[src/rtl/sdram_avmm_arbiter_if.sv]
// ============================================================================
// Module   : sdram_avmm_arbiter_if
// Brief    : Avalon-MM pipelined-read bus bundle, one instance per port.
// Revision : 1.0
// ============================================================================
`default_nettype none

interface sdram_avmm_arbiter_if #(
   parameter int ADDR_W = 23,
   parameter int DATA_W = 32
);
   logic [ADDR_W-1:0]   address;
   logic                read;
   logic                write;
   logic [DATA_W-1:0]   writedata;
   logic [DATA_W/8-1:0] byteenable;
   logic                waitrequest;
   logic [DATA_W-1:0]   readdata;
   logic                readdatavalid;

   modport master (
      output address, read, write, writedata, byteenable,
      input  waitrequest, readdata, readdatavalid
   );

   modport slave (
      input  address, read, write, writedata, byteenable,
      output waitrequest, readdata, readdatavalid
   );
endinterface

`default_nettype wire

[src/rtl/sdram_avmm_arbiter.sv]
// ============================================================================
// Module   : sdram_avmm_arbiter
// Brief    : Two-master round-robin Avalon-MM arbiter with read-ID FIFO.
// Revision : 1.0
// ============================================================================
`default_nettype none

module sdram_avmm_arbiter #(
   parameter int ADDR_W    = 23,
   parameter int DATA_W    = 32,
   parameter int MAX_OUTST = 4
) (
   input  wire                  clk_riscv,
   input  wire                  rst_n,
   sdram_avmm_arbiter_if.slave  m0,
   sdram_avmm_arbiter_if.slave  m1,
   sdram_avmm_arbiter_if.master s,
   output logic                 err_rdv
);

   localparam int C_PTR_W = $clog2(MAX_OUTST);
   localparam int C_CNT_W = C_PTR_W + 1;

   typedef enum logic [1:0] {
      ST_IDLE = 2'd0,
      ST_OWN0 = 2'd1,
      ST_OWN1 = 2'd2
   } state_t;

   state_t               r_state;
   logic                 r_last_gnt;
   logic                 r_err_rdv;
   logic                 r_fifo [MAX_OUTST];
   logic [C_PTR_W-1:0]   r_wptr;
   logic [C_PTR_W-1:0]   r_rptr;
   logic [C_CNT_W-1:0]   r_count;

   logic w_req0, w_req1;
   logic w_own0, w_own1;
   logic w_full, w_empty;
   logic w_sel_rd, w_sel_wr;
   logic w_s_read, w_s_write;
   logic w_present, w_acc;
   logic w_push, w_pop, w_head;

   assign w_req0  = m0.read | m0.write;
   assign w_req1  = m1.read | m1.write;
   assign w_own0  = (r_state == ST_OWN0);
   assign w_own1  = (r_state == ST_OWN1);
   assign w_full  = (r_count == C_CNT_W'(MAX_OUTST));
   assign w_empty = (r_count == '0);

   assign w_sel_rd = (w_own0 & m0.read)  | (w_own1 & m1.read);
   assign w_sel_wr = (w_own0 & m0.write) | (w_own1 & m1.write);

   // Read wins over a simultaneous write; a read blocked by a full FIFO issues nothing.
   assign w_s_read  = w_sel_rd & ~w_full;
   assign w_s_write = w_sel_wr & ~w_sel_rd;
   assign w_present = w_s_read | w_s_write;
   assign w_acc     = w_present & ~s.waitrequest;

   assign s.read       = w_s_read;
   assign s.write      = w_s_write;
   assign s.address    = w_own1 ? m1.address    : m0.address;
   assign s.writedata  = w_own1 ? m1.writedata  : m0.writedata;
   assign s.byteenable = w_own1 ? m1.byteenable : m0.byteenable;

   assign m0.waitrequest = ~(w_own0 & w_acc);
   assign m1.waitrequest = ~(w_own1 & w_acc);

   assign w_push = w_s_read & ~s.waitrequest;
   assign w_pop  = s.readdatavalid & ~w_empty;
   assign w_head = r_fifo[r_rptr];

   assign m0.readdatavalid = w_pop & ~w_head;
   assign m1.readdatavalid = w_pop &  w_head;
   assign m0.readdata      = s.readdata;
   assign m1.readdata      = s.readdata;

   assign err_rdv = r_err_rdv;

   // A presented command holds the grant; an owner with nothing on the bus
   // yields when it withdraws or when the other master is waiting.
   always_ff @(posedge clk_riscv or negedge rst_n) begin
      if (!rst_n) begin
         r_state    <= ST_IDLE;
         r_last_gnt <= 1'b1;
      end else begin
         case (r_state)
            ST_IDLE: begin
               if (w_req0 && (!w_req1 || r_last_gnt)) begin
                  r_state <= ST_OWN0;
               end else if (w_req1) begin
                  r_state <= ST_OWN1;
               end
            end
            ST_OWN0: begin
               if (w_acc) begin
                  r_state    <= ST_IDLE;
                  r_last_gnt <= 1'b0;
               end else if (!w_present && (!w_req0 || w_req1)) begin
                  r_state <= ST_IDLE;
               end
            end
            ST_OWN1: begin
               if (w_acc) begin
                  r_state    <= ST_IDLE;
                  r_last_gnt <= 1'b1;
               end else if (!w_present && (!w_req1 || w_req0)) begin
                  r_state <= ST_IDLE;
               end
            end
            default: r_state <= ST_IDLE;
         endcase
      end
   end

   // Entry holds the issuing master: 0 = m0, 1 = m1.
   always_ff @(posedge clk_riscv or negedge rst_n) begin
      if (!rst_n) begin
         for (int i = 0; i < MAX_OUTST; i++) begin
            r_fifo[i] <= 1'b0;
         end
         r_wptr    <= '0;
         r_rptr    <= '0;
         r_count   <= '0;
         r_err_rdv <= 1'b0;
      end else begin
         if (w_push) begin
            r_fifo[r_wptr] <= w_own1;
            r_wptr         <= r_wptr + C_PTR_W'(1);
         end
         if (w_pop) begin
            r_rptr <= r_rptr + C_PTR_W'(1);
         end
         case ({w_push, w_pop})
            2'b10:   r_count <= r_count + C_CNT_W'(1);
            2'b01:   r_count <= r_count - C_CNT_W'(1);
            default: r_count <= r_count;
         endcase
         if (s.readdatavalid && w_empty) begin
            r_err_rdv <= 1'b1;
         end
      end
   end

endmodule

`default_nettype wire

[src/flat_wrapper.sv]
// flat-port wrapper written by rule: the top's interface ports become plain ports
module sdram_avmm_arbiter_flat 
#(
   parameter int ADDR_W    = 23,
   parameter int DATA_W    = 32,
   parameter int MAX_OUTST = 4
)
  (clk_riscv, rst_n, err_rdv, m0_address, m0_read, m0_write, m0_writedata, m0_byteenable, m0_waitrequest, m0_readdata, m0_readdatavalid, m1_address, m1_read, m1_write, m1_writedata, m1_byteenable, m1_waitrequest, m1_readdata, m1_readdatavalid, s_address, s_read, s_write, s_writedata, s_byteenable, s_waitrequest, s_readdata, s_readdatavalid);
  sdram_avmm_arbiter_if #(.ADDR_W(ADDR_W), .DATA_W(DATA_W)) m0_i ();
  sdram_avmm_arbiter_if #(.ADDR_W(ADDR_W), .DATA_W(DATA_W)) m1_i ();
  sdram_avmm_arbiter_if #(.ADDR_W(ADDR_W), .DATA_W(DATA_W)) s_i ();
  input  wire clk_riscv;
  input  wire rst_n;
  output logic err_rdv;
  input wire logic [$bits(m0_i.address)-1:0] m0_address;
  input wire logic [$bits(m0_i.read)-1:0] m0_read;
  input wire logic [$bits(m0_i.write)-1:0] m0_write;
  input wire logic [$bits(m0_i.writedata)-1:0] m0_writedata;
  input wire logic [$bits(m0_i.byteenable)-1:0] m0_byteenable;
  output wire logic [$bits(m0_i.waitrequest)-1:0] m0_waitrequest;
  output wire logic [$bits(m0_i.readdata)-1:0] m0_readdata;
  output wire logic [$bits(m0_i.readdatavalid)-1:0] m0_readdatavalid;
  input wire logic [$bits(m1_i.address)-1:0] m1_address;
  input wire logic [$bits(m1_i.read)-1:0] m1_read;
  input wire logic [$bits(m1_i.write)-1:0] m1_write;
  input wire logic [$bits(m1_i.writedata)-1:0] m1_writedata;
  input wire logic [$bits(m1_i.byteenable)-1:0] m1_byteenable;
  output wire logic [$bits(m1_i.waitrequest)-1:0] m1_waitrequest;
  output wire logic [$bits(m1_i.readdata)-1:0] m1_readdata;
  output wire logic [$bits(m1_i.readdatavalid)-1:0] m1_readdatavalid;
  output wire logic [$bits(s_i.address)-1:0] s_address;
  output wire logic [$bits(s_i.read)-1:0] s_read;
  output wire logic [$bits(s_i.write)-1:0] s_write;
  output wire logic [$bits(s_i.writedata)-1:0] s_writedata;
  output wire logic [$bits(s_i.byteenable)-1:0] s_byteenable;
  input wire logic [$bits(s_i.waitrequest)-1:0] s_waitrequest;
  input wire logic [$bits(s_i.readdata)-1:0] s_readdata;
  input wire logic [$bits(s_i.readdatavalid)-1:0] s_readdatavalid;
  assign m0_i.address = m0_address;
  assign m0_i.read = m0_read;
  assign m0_i.write = m0_write;
  assign m0_i.writedata = m0_writedata;
  assign m0_i.byteenable = m0_byteenable;
  assign m0_waitrequest = m0_i.waitrequest;
  assign m0_readdata = m0_i.readdata;
  assign m0_readdatavalid = m0_i.readdatavalid;
  assign m1_i.address = m1_address;
  assign m1_i.read = m1_read;
  assign m1_i.write = m1_write;
  assign m1_i.writedata = m1_writedata;
  assign m1_i.byteenable = m1_byteenable;
  assign m1_waitrequest = m1_i.waitrequest;
  assign m1_readdata = m1_i.readdata;
  assign m1_readdatavalid = m1_i.readdatavalid;
  assign s_address = s_i.address;
  assign s_read = s_i.read;
  assign s_write = s_i.write;
  assign s_writedata = s_i.writedata;
  assign s_byteenable = s_i.byteenable;
  assign s_i.waitrequest = s_waitrequest;
  assign s_i.readdata = s_readdata;
  assign s_i.readdatavalid = s_readdatavalid;
  sdram_avmm_arbiter #(.ADDR_W(ADDR_W), .DATA_W(DATA_W), .MAX_OUTST(MAX_OUTST)) u_core (.clk_riscv(clk_riscv), .rst_n(rst_n), .m0(m0_i), .m1(m1_i), .s(s_i), .err_rdv(err_rdv));
endmodule
[config.mk]
export PLATFORM = ihp-sg13g2
export DESIGN_NAME = sdram_avmm_arbiter_flat
export DESIGN_NICKNAME = d
export VERILOG_FILES = /design/src/rtl/sdram_avmm_arbiter_if.sv /design/src/rtl/sdram_avmm_arbiter.sv /design/src/flat_wrapper.sv
export SDC_FILE = /design/constraint.sdc
export NUM_CORES = 1
export LEC_CHECK = 0
export BUFFER_PORTS_ARGS = -buffer_cell sg13g2_buf_2
export CORE_MARGIN = 30
export CORE_UTILIZATION = 28
export DETAILED_ROUTE_END_ITERATION = 16
export PLACE_DENSITY = 0.72
export RECOVER_POWER = 25
export SLEW_MARGIN = 20
export SYNTH_ARGS = -nofsm -noshare
export SYNTH_HDL_FRONTEND = slang
export SYNTH_SLANG_ARGS = --single-unit
[constraint.sdc]
create_clock -name clk_riscv -period 1.7 [get_ports clk_riscv]
set_clock_uncertainty 0.2 [all_clocks]
set_input_delay 0.255 -clock clk_riscv [delete_from_list [all_inputs] [get_ports clk_riscv]]
set_output_delay 0.255 -clock clk_riscv [all_outputs]
set_load 0.02 [all_outputs]
==> Yosys cells after proc, flatten, opt, wreduce, memory -nomap -nowiden <==
Cells that the tools add are included.
{ "totals": {"n_memories": 0, "mem_bits_ro": 0, "register_bits": 15, "ramBits": 0, "out_inout_bits": 130, "latchBits": 0} }
{ "op_classes": {"muxes": 20, "reduce_logical": 17, "shift": 0, "n_addsub": 4, "multipliers": 0, "magnitude_cmp": 3, "eq_ne": 10, "bitwise_logic": 27, "n_div": 0} }
{ "ops": {"columns": ["op", "n"], "rows": [
  ["$mux 32", 1],
  ["$mux 23", 1],
  ["$and 1x1->1", 13],
  ["$mux 2", 6],
  ["$not 1->1", 7],
  ["$ge 3x3->1 const B", 2],
  ["$ne 3x3->1 const B", 2],
  ["$not 2->3", 2],
  ["$pmux 2 s3", 1],
  ["$pmux 3 s2", 1],
  ["$reduce_and 3->1", 2],
  ["$logic_and 1x1->1", 5],
  ["$mux 1", 5],
  ["$or 1x1->1", 5],
  ["$add 2x1->2 const B", 2],
  ["$bwmux 4", 1],
  ["$eq 2x1->1 const B", 2],
  ["$eq 2x2->1 const B", 2],
  ["$mux 4", 1],
  ["$ne 2x2->1 const B", 2],
  ["$reduce_bool 2->1", 2],
  ["$add 3x1->3 const B", 1],
  ["$eq 3x3->1 const B", 1],
  ["$logic_not 1->1", 3],
  ["other kinds (9)", 11]
]} }

==> Depth between registers and ports, before layout <==
Gate-level depths: netlist of run 1.
{ "depth": {"ltp_word": 11, "ltp_mapped": 5, "mapped_depth_nobuf": 5} }

==> Worst setup path before layout of run 1 <==
OpenSTA, ideal clock, no wires.
{ "synth_path": {"path_type": "in2out", "from": "in m1_read", "to": "out m0_waitrequest", "n_path_buf": 0, "t_required_ns": 1.245, "stages": 5, "arrival_time_ns": 0.970, "path_slack_ns": 0.275, "path_cell_list": "nand3b_1 -> a22oi_1 -> a221oi_1 -> nor2_1 -> nand2_1"} }
{ "synth_between": {"elab_cells_between_ends": 9, "cone_classes": "bitwise: 9"} }
{ "synth_lines": {"columns": ["item", "line", "text"], "rows": [
  ["start, declared", "flat_wrapper.sv:24", "input wire logic [$bits(m1_i.read)-1:0] m1_read;"],
  ["$and 1x1->1", "sdram_avmm_arbiter.sv:53", "assign w_sel_rd = (w_own0 & m0.read) | (w_own1 & m1.read);"],
  ["$or 1x1->1", "sdram_avmm_arbiter.sv:53", null],
  ["$and 1x1->1", "sdram_avmm_arbiter.sv:57", "assign w_s_read = w_sel_rd & ~w_full;"],
  ["net s_read", "flat_wrapper.sv:32", "output wire logic [$bits(s_i.read)-1:0] s_read;"],
  ["$or 1x1->1", "sdram_avmm_arbiter.sv:59", "assign w_present = w_s_read | w_s_write;"],
  ["$and 1x1->1", "sdram_avmm_arbiter.sv:60", "assign w_acc = w_present & ~s.waitrequest;"],
  ["$and 1x1->1", "sdram_avmm_arbiter.sv:68", "assign m0.waitrequest = ~(w_own0 & w_acc);"],
  ["$not 1->1", "sdram_avmm_arbiter.sv:68", null],
  ["end, declared", "flat_wrapper.sv:20", "output wire logic [$bits(m0_i.waitrequest)-1:0] m0_waitrequest;"]
]} }
The timed path passes the listed nets, and every way through them passes these cells.

==> Final worst setup path of run 1 <==
{ "layout_path": {"from": "reg u_core.r_state[0]", "to": "out s_byteenable[3]"} }
{ "layout_between": {"elab_chain_len": 2} }
{ "layout_lines": {"columns": ["item", "line", "text"], "rows": [
  ["start, declared", "sdram_avmm_arbiter.sv:30", "state_t r_state;"],
  ["start signal, assigned", "sdram_avmm_arbiter.sv:86", "r_state <= ST_IDLE;"],
  ["start signal, assigned", "sdram_avmm_arbiter.sv:92", "r_state <= ST_OWN0;"],
  ["start signal, assigned", "sdram_avmm_arbiter.sv:94", "r_state <= ST_OWN1;"],
  ["$eq 2x2->1", "sdram_avmm_arbiter.sv:49", "assign w_own1 = (r_state == ST_OWN1);"],
  ["$mux 4", "sdram_avmm_arbiter.sv:66", "assign s.byteenable = w_own1 ? m1.byteenable : m0.byteenable;"],
  ["end, declared", "flat_wrapper.sv:35", "output wire logic [$bits(s_i.byteenable)-1:0] s_byteenable;"]
]} }
Every way passes these cells.

==> results of run 1 <==
routing by layer:
| layer | vias up | part of all wire (%) |
|---|---|---|
| Metal4 | 12 | 2.3 |
| Metal5 | - | 1.3 |
| Metal3 | 26 | 46 |
| Metal2 | 937 | 51 |
| Metal1 | 962 | - |
layout by cell type, fill, tap and decap left out, types with 2 or more instances in the layout:
cell type	synthesis	routed
buf_2	0	192
mux2_1	65	65
buf_1	71	16
dfrbpq_1	15	15
nor2_1	8	7
nor2b_1	7	7
nand3b_1	5	5
nand2_1	5	5
xnor2_1	5	5
buf_4	0	5
a21o_1	4	4
nor3_1	3	3
a221oi_1	2	2
nor2_2	1	2
nand2b_1	3	2
o21ai_1	2	2
nor4_1	2	2
inv_1	1	2
a21oi_1	2	2
worst paths after layout:
path,endpoint,slack (ns),depth (start not counted)
worst max-delay path,s_byteenable[3],0.08,5
worst min register to register,u_core.r_fifo[0]$_DFFE_PN0P_,0.09,2
min in group asynchronous,u_core.err_rdv$_DFFE_PN0P_,0.22,1
worst max register to register,u_core.r_fifo[3]$_DFFE_PN0P_,0.34,5
worst min-delay path,u_core.r_fifo[0]$_DFFE_PN0P_,0.09,2
max in group asynchronous,u_core.r_state[1]$_DFFE_PN0P_,0.80,2
sequential cells by signal, summed over array words and instances, names as in the netlist:
| name | flops |
|---|---|
| u_core.r_wptr | 2 |
| u_core.r_rptr | 2 |
| u_core.r_last_gnt | 1 |
| u_core.r_fifo | 4 |
| u_core.r_count | 3 |
| u_core.r_state | 2 |
| u_core.err_rdv | 1 |
layout make-up:
class / instances / area, um^2
clock buffers: 5 / 72.6
clock inverters: 1 / 5.44
fillers: 665 / 6080
inverters: 1 / 5.44
multi-input cells: 122 / 1800
flip-flops and latches: 15 / 735
repair buffers: 209 / 1880
stage by stage:
step | area, um^2 | worst slack, ns | hold WS, ns | cells
after floorplan | 3050 | 0.275 | 0.0625 | 209
after global placement | 4420 | 0.276 | 0.0736 | 347
after detailed placement | 4420 | 0.234 | 0.0757 | 347
after CTS | 4490 | 0.0366 | 0.0870 | 353
after global routing | 4500 | 0.00639 | 0.106 | 353
final | 4500 | 0.0787 | 0.0853 | 353
logic make-up (layout without fill, tap and decap cells):
kind of cell           Yosys count  count (layout)  share of synthesized area (%)
AO/OA/AOI/OAI                   11              11                           4.17
buffers and inverters           72             216                           17.1
flip-flops                      15              15                           24.1
multiplexers                    66              66                           39.9
AND/OR/NAND/NOR                 39              39                           11.8
XOR/XNOR                         6               6                           2.86
power by group:
group	internal, mW	switching, mW
registers	0.673	0.0904
clock network	0.109	0.0763
logic	0.947	0.859
worst register-to-register path: cells and delay by family (launching register included):
family | cells | stage delay (ns)
compound gates | 1 | 0.16
flops | 1 | 0.24
mux | 1 | 0.19
simple gates | 3 | 0.46
what timing repair did:
action                                 4_1_cts  5_1_grt
endpoints found under the hold margin        0        0
gates resized for setup                      0        2
setup endpoints to repair                    0        4
==> results.json, run 1 <==
{
  "nWellTaps": 0,
  "grt_setup_unrepaired": "false",
  "cts-root-buf": "buf_4",
  "start_kind": "flop",
  "utilization_pct": 42.5,
  "routed-via-count": 1937,
  "rr_startpoint": "u_core.r_state[1]$_DFFE_PN0P_",
  "overflow": 0,
  "postCtsHoldBufs": 0,
  "drv_fanout": 0,
  "cp-startpoint": "u_core.r_state[0]$_DFFE_PN0P_",
  "cts_buffers": 5,
  "status": "finished clean",
  "power.total_mw": 2.76,
  "postCtsSetupRepairBufs": 0,
  "synth-seq-cells": 15,
  "start_util_pct": 28.8,
  "synth_top_cells_by_count": "buf_1, mux2_1, dfrbpq_1",
  "drt-initial-drc-count": 94,
  "grtUsageTotal_pct": 7.33,
  "critical_path.top_delay_family": "buffers and inverters",
  "cp_slowest_stage_delay_ns": 0.22,
  "worstPathRequired_ns": 1.24,
  "max_slew_margin_pct": 91.1,
  "hp-start": "u_core.r_fifo[0]$_DFFE_PN0P_",
  "ys_top_cells_by_area": "mux2_1, dfrbpq_1, buf_1",
  "ys_dominant_reg_cell": "dfrbpq_1",
  "hold_path_class": "reg -> reg",
  "final_antenna_net_count": 0,
  "hold_violations": 0,
  "die-area_um2": 27000,
  "grt_max_degree": 9,
  "core_um2": 10600,
  "gp_congestion": 0.610,
  "insertion_delay_ns": 0.18,
  "metal4_usage_pct": 0.725,
  "critPathBufInv": 3,
  "cts_buffer_depth": 2,
  "cts_sinks": 15,
  "grt_pass1_wl_um": 19900,
  "ys_warn_count": 1,
  "cp-end-kind": "primary output",
  "tightest_slew_ns": 0.224,
  "wl_metal3_um": 6980,
  "dr_wl_metal4_um": 358,
  "slew_violations": 0,
  "cts_tree": "built",
  "die_y_um": 164,
  "htree_levels": 2,
  "io_pins": 288,
  "ir_drop_mv": 4.56,
  "yosysMostFrequentCell": "buf_1",
  "p_leak_nw": 411,
  "grt_pass1_vias": 2107,
  "critPathArrivalTime_ns": 1.17,
  "synth_area_leader_cell": "mux2_1",
  "wl_um": 15300,
  "metal2_usage_pct": 16.8,
  "setup_violations": 0,
  "hpwl_um": 14200,
  "cp_slowest_cell": "dfrbpq_1",
  "wl_per_cell_um": 43.3,
  "grt-busiest-layer": "Metal2",
  "period_share_pct": 95.4,
  "yosysTopAreaCellShare_pct": 38.7,
  "drc": 0,
  "grt_antenna_before_repair": 0,
  "metal3_usage_pct": 11.9,
  "first_pass_iters": 4,
  "crit_chain": "nand2b_2 -> buf_8 -> buf_1 -> mux2_1 -> buf_2",
  "area_growth_pct": 47.7,
  "fmax_mhz": 617,
  "p_per_area_nw_per_um2": 612,
  "diodes": 0,
  "yosysSeqAreaShare_pct": 24.1,
  "path_class": "reg -> out",
  "finalSetupTns_ns": 0,
  "drive_above_1_share_pct": 57.2,
  "portBuffers": 191,
  "fp.dieW_um": 164,
  "synth_cell_types": 25,
  "path_clk_slew_ns": 0.03,
  "rows": 27,
  "cap_violations": 0,
  "critPathMaxFanout": 8,
  "finish.net_count": 512,
  "syn_area_per_cell_um2": 14.6,
  "wl_metal2_um": 7730,
  "vias_per_cell": 5.49,
  "synthesis.instances": 209,
  "period_needed_ns": 1.62,
  "syn_area_um2": 3050,
  "postSynthNetCount": 367
}
No activity file was read; power rests on OpenSTA's default activity.
==> run 2: changes to the inputs <==
==> constraint.sdc (replaced) <==
create_clock -name clk_riscv -period 1.9 [get_ports clk_riscv]
set_clock_uncertainty 0.2 [all_clocks]
set_input_delay 0.285 -clock clk_riscv [delete_from_list [all_inputs] [get_ports clk_riscv]]
set_output_delay 0.285 -clock clk_riscv [all_outputs]
set_load 0.02 [all_outputs]
==> run 2 against run 1 <==
  * Setup slack better by 0.077 ns
  * Final cell count is 0.57% lower
  * Power is 10% lower
  * Sequential share of layout area hardly changed
  * Non-clock buffer count is 2 lower
  * Final area hardly changed
  * Register-to-register slack better by 0.02 ns
  * Utilization hardly changed
  * Critical path depth is 2 higher
  * Combinational power is 9.9% lower
  * Sequential power is 12% lower
  * Global-route usage hardly changed
  * Highest routed layer unchanged
==> results.json, run 2 (same netlist as run 1, synthesis figures left out) <==
{
  "instances_no_fill": 351,
  "grt_setup_unrepaired": "false",
  "largest_register_ffs": 4,
  "cts-root-buf": "buf_4",
  "cts.repair.resized": 0,
  "drc": 0,
  "critPathArrivalTime_ns": 1.26,
  "area_growth_pct": 47.7,
  "worstPathRequired_ns": 1.41,
  "slew_violations": 0,
  "hp-start": "u_core.err_rdv$_DFFE_PN0P_",
  "hpwl_um": 14100,
  "cts_tree": "built",
  "reg.largest.list": "u_core.r_fifo x4, u_core.r_count x3",
  "diodes": 0,
  "cts_buffers": 5,
  "rows": 27,
  "p_per_area_nw_per_um2": 549,
  "cts_sinks": 15,
  "die-area_um2": 27000,
  "insertion_delay_ns": 0.18,
  "crit_chain": "buf_1 -> nand3b_1 -> a22oi_1 -> a221oi_1 -> nor2_1 -> nand2_1 -> buf_2",
  "start_util_pct": 28.8,
  "finish.net_count": 510,
  "cp_slowest_stage_delay_ns": 0.20,
  "critPathBufInv": 2,
  "fmax_mhz": 573,
  "drv_fanout": 0,
  "critPathMaxFanout": 7,
  "nWellTaps": 0,
  "portBuffers": 191,
  "htree_levels": 2,
  "tightest_slew_ns": 0.419,
  "cap_violations": 0,
  "hold_path_class": "reg -> reg",
  "wl_um": 15200,
  "core_um2": 10600,
  "grtUsageTotal_pct": 7.30,
  "vias_per_cell": 5.45,
  "cp_slowest_cell": "dfrbpq_1",
  "grt_pass1_wl_um": 19700,
  "layout_common_cells": "buf_2, mux2_1, dfrbpq_1, buf_1, nor2_1",
  "fp.dieW_um": 164,
  "cp-end-kind": "primary output",
  "max_slew_margin_pct": 83.3,
  "status": "finished clean",
  "first_pass_iters": 4,
  "overflow": 0,
  "start_kind": "flop",
  "period_needed_ns": 1.74,
  "cts_buffer_depth": 2,
  "postCtsHoldBufs": 0,
  "drt-initial-drc-count": 80,
  "drive_above_1_share_pct": 57.8,
  "cp-startpoint": "u_core.r_state[1]$_DFFE_PN0P_",
  "die_y_um": 164,
  "final_antenna_net_count": 0,
  "hold_violations": 0,
  "wl_per_cell_um": 43.3,
  "top_register": "u_core.r_fifo",
  "rr_startpoint": "u_core.r_state[1]$_DFFE_PN0P_",
  "period_share_pct": 91.8,
  "dp.cells": 345,
  "postCtsSetupRepairBufs": 0,
  "gp_congestion": 0.620,
  "grt_pass1_vias": 2118,
  "setup_violations": 0,
  "p_leak_nw": 411,
  "grt_max_degree": 9,
  "grt_antenna_before_repair": 0,
  "path_class": "reg -> out",
  "path_clk_slew_ns": 0.03,
  "fillCellCount": 678,
  "finalSetupTns_ns": 0,
  "ir_drop_mv": 5.14,
  "mostFrequentLayoutCell": "buf_2",
  "io_pins": 288,
  "critical_path.top_delay_family": "simple AND/OR/NAND/NOR gates",
  "routed-via-count": 1914
}
## run 2: changes by cell type in the layout (fill, tap and decap cells not counted), sizes merged
cell  change
buf       -2
## run 2: path summary, 6_finish.rpt
| check | depth (start not counted) | slack (ns) | end |
|---|---|---|---|
| min in group asynchronous | 1 | 0.25 | u_core.err_rdv$_DFFE_PN0P_ |
| max in group asynchronous | 2 | 0.98 | u_core.r_fifo[0]$_DFFE_PN0P_ |
| worst min-delay path | 1 | 0.08 | u_core.err_rdv$_DFFE_PN0P_ |
| worst max-delay path | 7 | 0.16 | m1_waitrequest |
| worst min register to register | 1 | 0.08 | u_core.err_rdv$_DFFE_PN0P_ |
| worst max register to register | 6 | 0.36 | u_core.r_fifo[2]$_DFFE_PN0P_ |
## run 2: per-stage QoR
stage	hold slack [ns]	setup WS, ns	area [um^2]	util (%)	total power [mW]
global route	0.0945	0.0538	4500	42.6	2.62
CTS	0.0848	0.144	4510	42.6	2.51
detailed placement	0.0746	0.355	4430	41.8	2.33
finish	0.0839	0.156	4500	42.6	2.47
floorplan	0.0625	0.415	3050	-	1.75
global placement	0.0728	0.398	4430	41.8	2.31
## run 2: where the power goes
part | internal [mW] | switching [mW] | total, mW
registers | 0.602 | 0.0726 | 0.675
logic | 0.865 | 0.766 | 1.63
clock network | 0.0976 | 0.0692 | 0.167
total | 1.57 | 0.908 | 2.47
## run 2: worst reg2reg max path: cells and delay by family, from the launching register on
| family | cells | stage delay (ns) |
|---|---|---|
| AO/OA/AOI/OAI | 1 | 0.38 |
| buffers and inverters | 1 | 0.15 |
| flip-flops | 1 | 0.20 |
| multiplexers | 1 | 0.16 |
| AND/OR/NAND/NOR | 3 | 0.34 |
## run 2: area by class of cell
type | instances | area [um^2] | area share (%)
clock inverters | 1 | 5.44 | 0.121
multi-input cells | 122 | 1790 | 39.8
inverters | 1 | 5.44 | 0.121
flip-flops and latches | 15 | 735 | 16.3
clock buffers | 5 | 72.6 | 1.61
repair buffers | 207 | 1890 | 42.0
## run 2: metal layers
metal | up-vias | GRT usage, % | routed length (um)
Metal3 | 16 | 11.9 | 6990
Metal5 | - | 0.319 | 169
Metal4 | 10 | 0.641 | 294
Metal1 | 961 | - | -
Metal2 | 927 | 16.9 | 7750
==> run 3: changes to the inputs <==
--- a/config.mk
+++ b/config.mk
@@ -8,8 +8,9 @@
 export BUFFER_PORTS_ARGS = -buffer_cell sg13g2_buf_2
 export CORE_MARGIN = 30
 export CORE_UTILIZATION = 28
+export CTS_BUF_LIST = sg13g2_buf_4 sg13g2_buf_8
 export DETAILED_ROUTE_END_ITERATION = 16
-export PLACE_DENSITY = 0.72
+export PLACE_DENSITY = 0.75
 export RECOVER_POWER = 25
 export SLEW_MARGIN = 20
 export SYNTH_ARGS = -nofsm -noshare
==> constraint.sdc (replaced) <==
create_clock -name clk_riscv -period 1.4 [get_ports clk_riscv]
set_clock_uncertainty 0.2 [all_clocks]
set_input_delay 0.21 -clock clk_riscv [delete_from_list [all_inputs] [get_ports clk_riscv]]
set_output_delay 0.21 -clock clk_riscv [all_outputs]
set_load 0.02 [all_outputs]
==> run 3 against run 2 <==
  * The run now ends with setup timing unresolved
  * Die area did not move
  * Highest routed layer unchanged
  * Wire length rose by 8.4%
  * Via count rose by 11%
  * Clock power rose by 40%
  * Final area rose by 27%
  * Critical endpoint unchanged
  * Sequential power rose by 38%
  * Combinational power rose by 120%
  * Power rose by 91%
  * Global-route usage rose by 0.27 points
==> results.json, run 3 (same netlist as run 1, synthesis figures left out) <==
{
  "status": "finished, violations left",
  "violations": "setup timing",
  "period_needed_ns": 1.49,
  "pwr-share-seq_pct": 19.8,
  "grt-busiest-layer": "Metal2",
  "p_sw_mw": 1.50,
  "routed-via-count": 2124,
  "cts_buffers": 5,
  "mostFrequentLayoutCell": "buf_2",
  "p_int_mw": 3.21,
  "grt_antenna_before_repair": 0,
  "metal4_usage_pct": 0.405,
  "wl_um": 16500,
  "grtUsageTotal_pct": 7.57,
  "setup_violations": 15,
  "p_leak_nw": 376,
  "die-area_um2": 27000,
  "finalSetupTns_ns": -0.274,
  "largest_register_ffs": 4,
  "multi_input_area_um2": 1800,
  "fmax_mhz": 670,
  "portBuffers": 191,
  "cts_tree": "built",
  "htree_levels": 2,
  "nWellTaps": 0,
  "cts-root-buf": "buf_4",
  "fillCellCount": 563,
  "reg.largest.list": "u_core.r_fifo x4, u_core.r_count x3",
  "metal2_usage_pct": 18.6,
  "cap_violations": 0,
  "io_pins": 288,
  "drt-initial-drc-count": 154,
  "start_util_pct": 28.8,
  "hpwl_um": 13600,
  "die_y_um": 164,
  "swShare_pct": 31.9,
  "drive_above_1_share_pct": 60.2,
  "max_slew_margin_pct": 91.6,
  "instances_no_fill": 372,
  "first_pass_iters": 4,
  "grt_max_degree": 9,
  "grt_pass1_vias": 2212,
  "ir_drop_mv": 5.64,
  "cts_buffer_depth": 2,
  "wl_per_cell_um": 44.3,
  "period_share_pct": 107,
  "path_clk_slew_ns": 0.04,
  "rows": 27,
  "crit_path_end": "m1_waitrequest",
  "r2r_end": "u_core.r_state[1]$_DFFE_PN0P_",
  "dr_wl_metal4_um": 477,
  "p_per_area_nw_per_um2": 824,
  "reg2reg_depth": 7,
  "final_antenna_net_count": 0,
  "drv_fanout": 0,
  "area_growth_pct": 87.7,
  "wl_metal3_um": 6940,
  "register_area_um2": 742,
  "cp-end-kind": "primary output",
  "cts_sinks": 15,
  "fin_ws_ns": -0.0915,
  "overflow": 0,
  "tightest_slew_ns": 0.212,
  "metal3_usage_pct": 11.9,
  "dp.cells": 350,
  "combPwrFrac_pct": 75.3,
  "wl_metal2_um": 8980,
  "worstPathRequired_ns": 0.99,
  "path_class": "reg -> out",
  "utilization_pct": 54.1,
  "fp.dieW_um": 164,
  "grt_pass1_wl_um": 20800,
  "grt_setup_unrepaired": "true",
  "core_um2": 10600,
  "finish.net_count": 531,
  "diodes": 0,
  "drc": 0,
  "start_kind": "flop",
  "cp-startpoint": "u_core.r_state[1]$_DFFE_PN0P_",
  "insertion_delay_ns": 0.18,
  "r2r_slack_ns": 0.05,
  "pwr-share-clk_pct": 4.9,
  "hold_violations": 0,
  "vias_per_cell": 5.71,
  "critPathArrivalTime_ns": 1.08,
  "rr_startpoint": "u_core.r_state[1]$_DFFE_PN0P_",
  "gp_congestion": 0.601,
  "critPathMaxFanout": 5,
  "hold_path_class": "in -> async",
  "slew_violations": 0,
  "top_register": "u_core.r_fifo",
  "layout_common_cells": "buf_2, mux2_1, buf_8, buf_1, dfrbpq_1"
}
run 3: cell types whose count changed in the layout (fill, tap and decap cells not counted):
cell      previous run  this run
dfrbpq_1            15        11
nor2_2               1         2
dfrbpq_2             0         4
buf_1               11        17
buf_8                2        47
buf_2              193       152
nor3_1               3         2
buf_16               0        10
nor2_1               8         7
buf_4                6         7
nor3_2               0         1
run 3: critical path: stages (launching register included):
cell and delay (ns):
dfrbpq_2 0.20, nand3b_1 0.12, a22oi_1 0.15, a221oi_1 0.09
nor2_1 0.13, nand2_1 0.08, buf_2 0.12
run 3: power groups by stage:
stage | combinational [mW] | clock, mW | sequential [mW]
finish | 3.55 | 0.233 | 0.932
global route | 3.68 | 0.257 | 0.950
CTS | 2.92 | 0.235 | 0.926
detailed placement | 2.34 | 0 | 0.924
global placement | 2.31 | 0 | 0.918
floorplan | 1.47 | 0 | 0.908
run 3: final cells by class:
class	instances	area share, %
sequential	15	13.0
inverter	1	0.0951
clock buffer	5	1.27
timing repair buffer	228	54.1
clock inverter	1	0.0951
multi-input combinational	122	31.5
run 3: worst min-delay path by stage:
stage	slack [ns]	cells past startpoint	endpoint
floorplan	0.06	2	u_core.r_fifo[0]$_DFFE_PN0P_
global route	0.06	1	u_core.r_fifo[1]$_DFFE_PN0P_
detailed placement	0.08	1	u_core.err_rdv$_DFFE_PN0P_
finish	0.06	1	u_core.r_fifo[1]$_DFFE_PN0P_
global placement	0.08	1	u_core.err_rdv$_DFFE_PN0P_
CTS	0.02	1	u_core.r_fifo[1]$_DFFE_PN0P_
run 3: routing by layer:
layer | vias to the layer above | share of wire [%]
Metal1 | 1003 | -
Metal2 | 1058 | 54
Metal3 | 59 | 42
Metal4 | 4 | 2.9
Metal5 | - | 0.46
run 3: timing repair:
| action | 4_1_cts | 5_1_grt |
|---|---|---|
| setup endpoints to repair | 47 | 61 |
| hold buffers | 0 | 0 |
| setup buffers | 9 | 12 |
| pin swaps | 5 | 3 |
| resized for setup | 38 | 44 |
| cloned | 0 | 0 |
| endpoints found under the hold margin | 0 | 0 |
run 3: through the flow:
| step | area [um^2] | power (mW) | worst slack [ns] | hold WS (ns) |
|---|---|---|---|---|
| finish | 5720 | 4.71 | -0.0915 | 0.0579 |
| floorplan | 3050 | 2.38 | 0.0247 | 0.0625 |
| CTS | 5120 | 4.08 | -0.0489 | 0.0228 |
| detailed placement | 4520 | 3.26 | 0.0258 | 0.0781 |
| global route | 5720 | 4.89 | -0.187 | 0.0576 |
| global placement | 4520 | 3.22 | 0.0726 | 0.0757 |
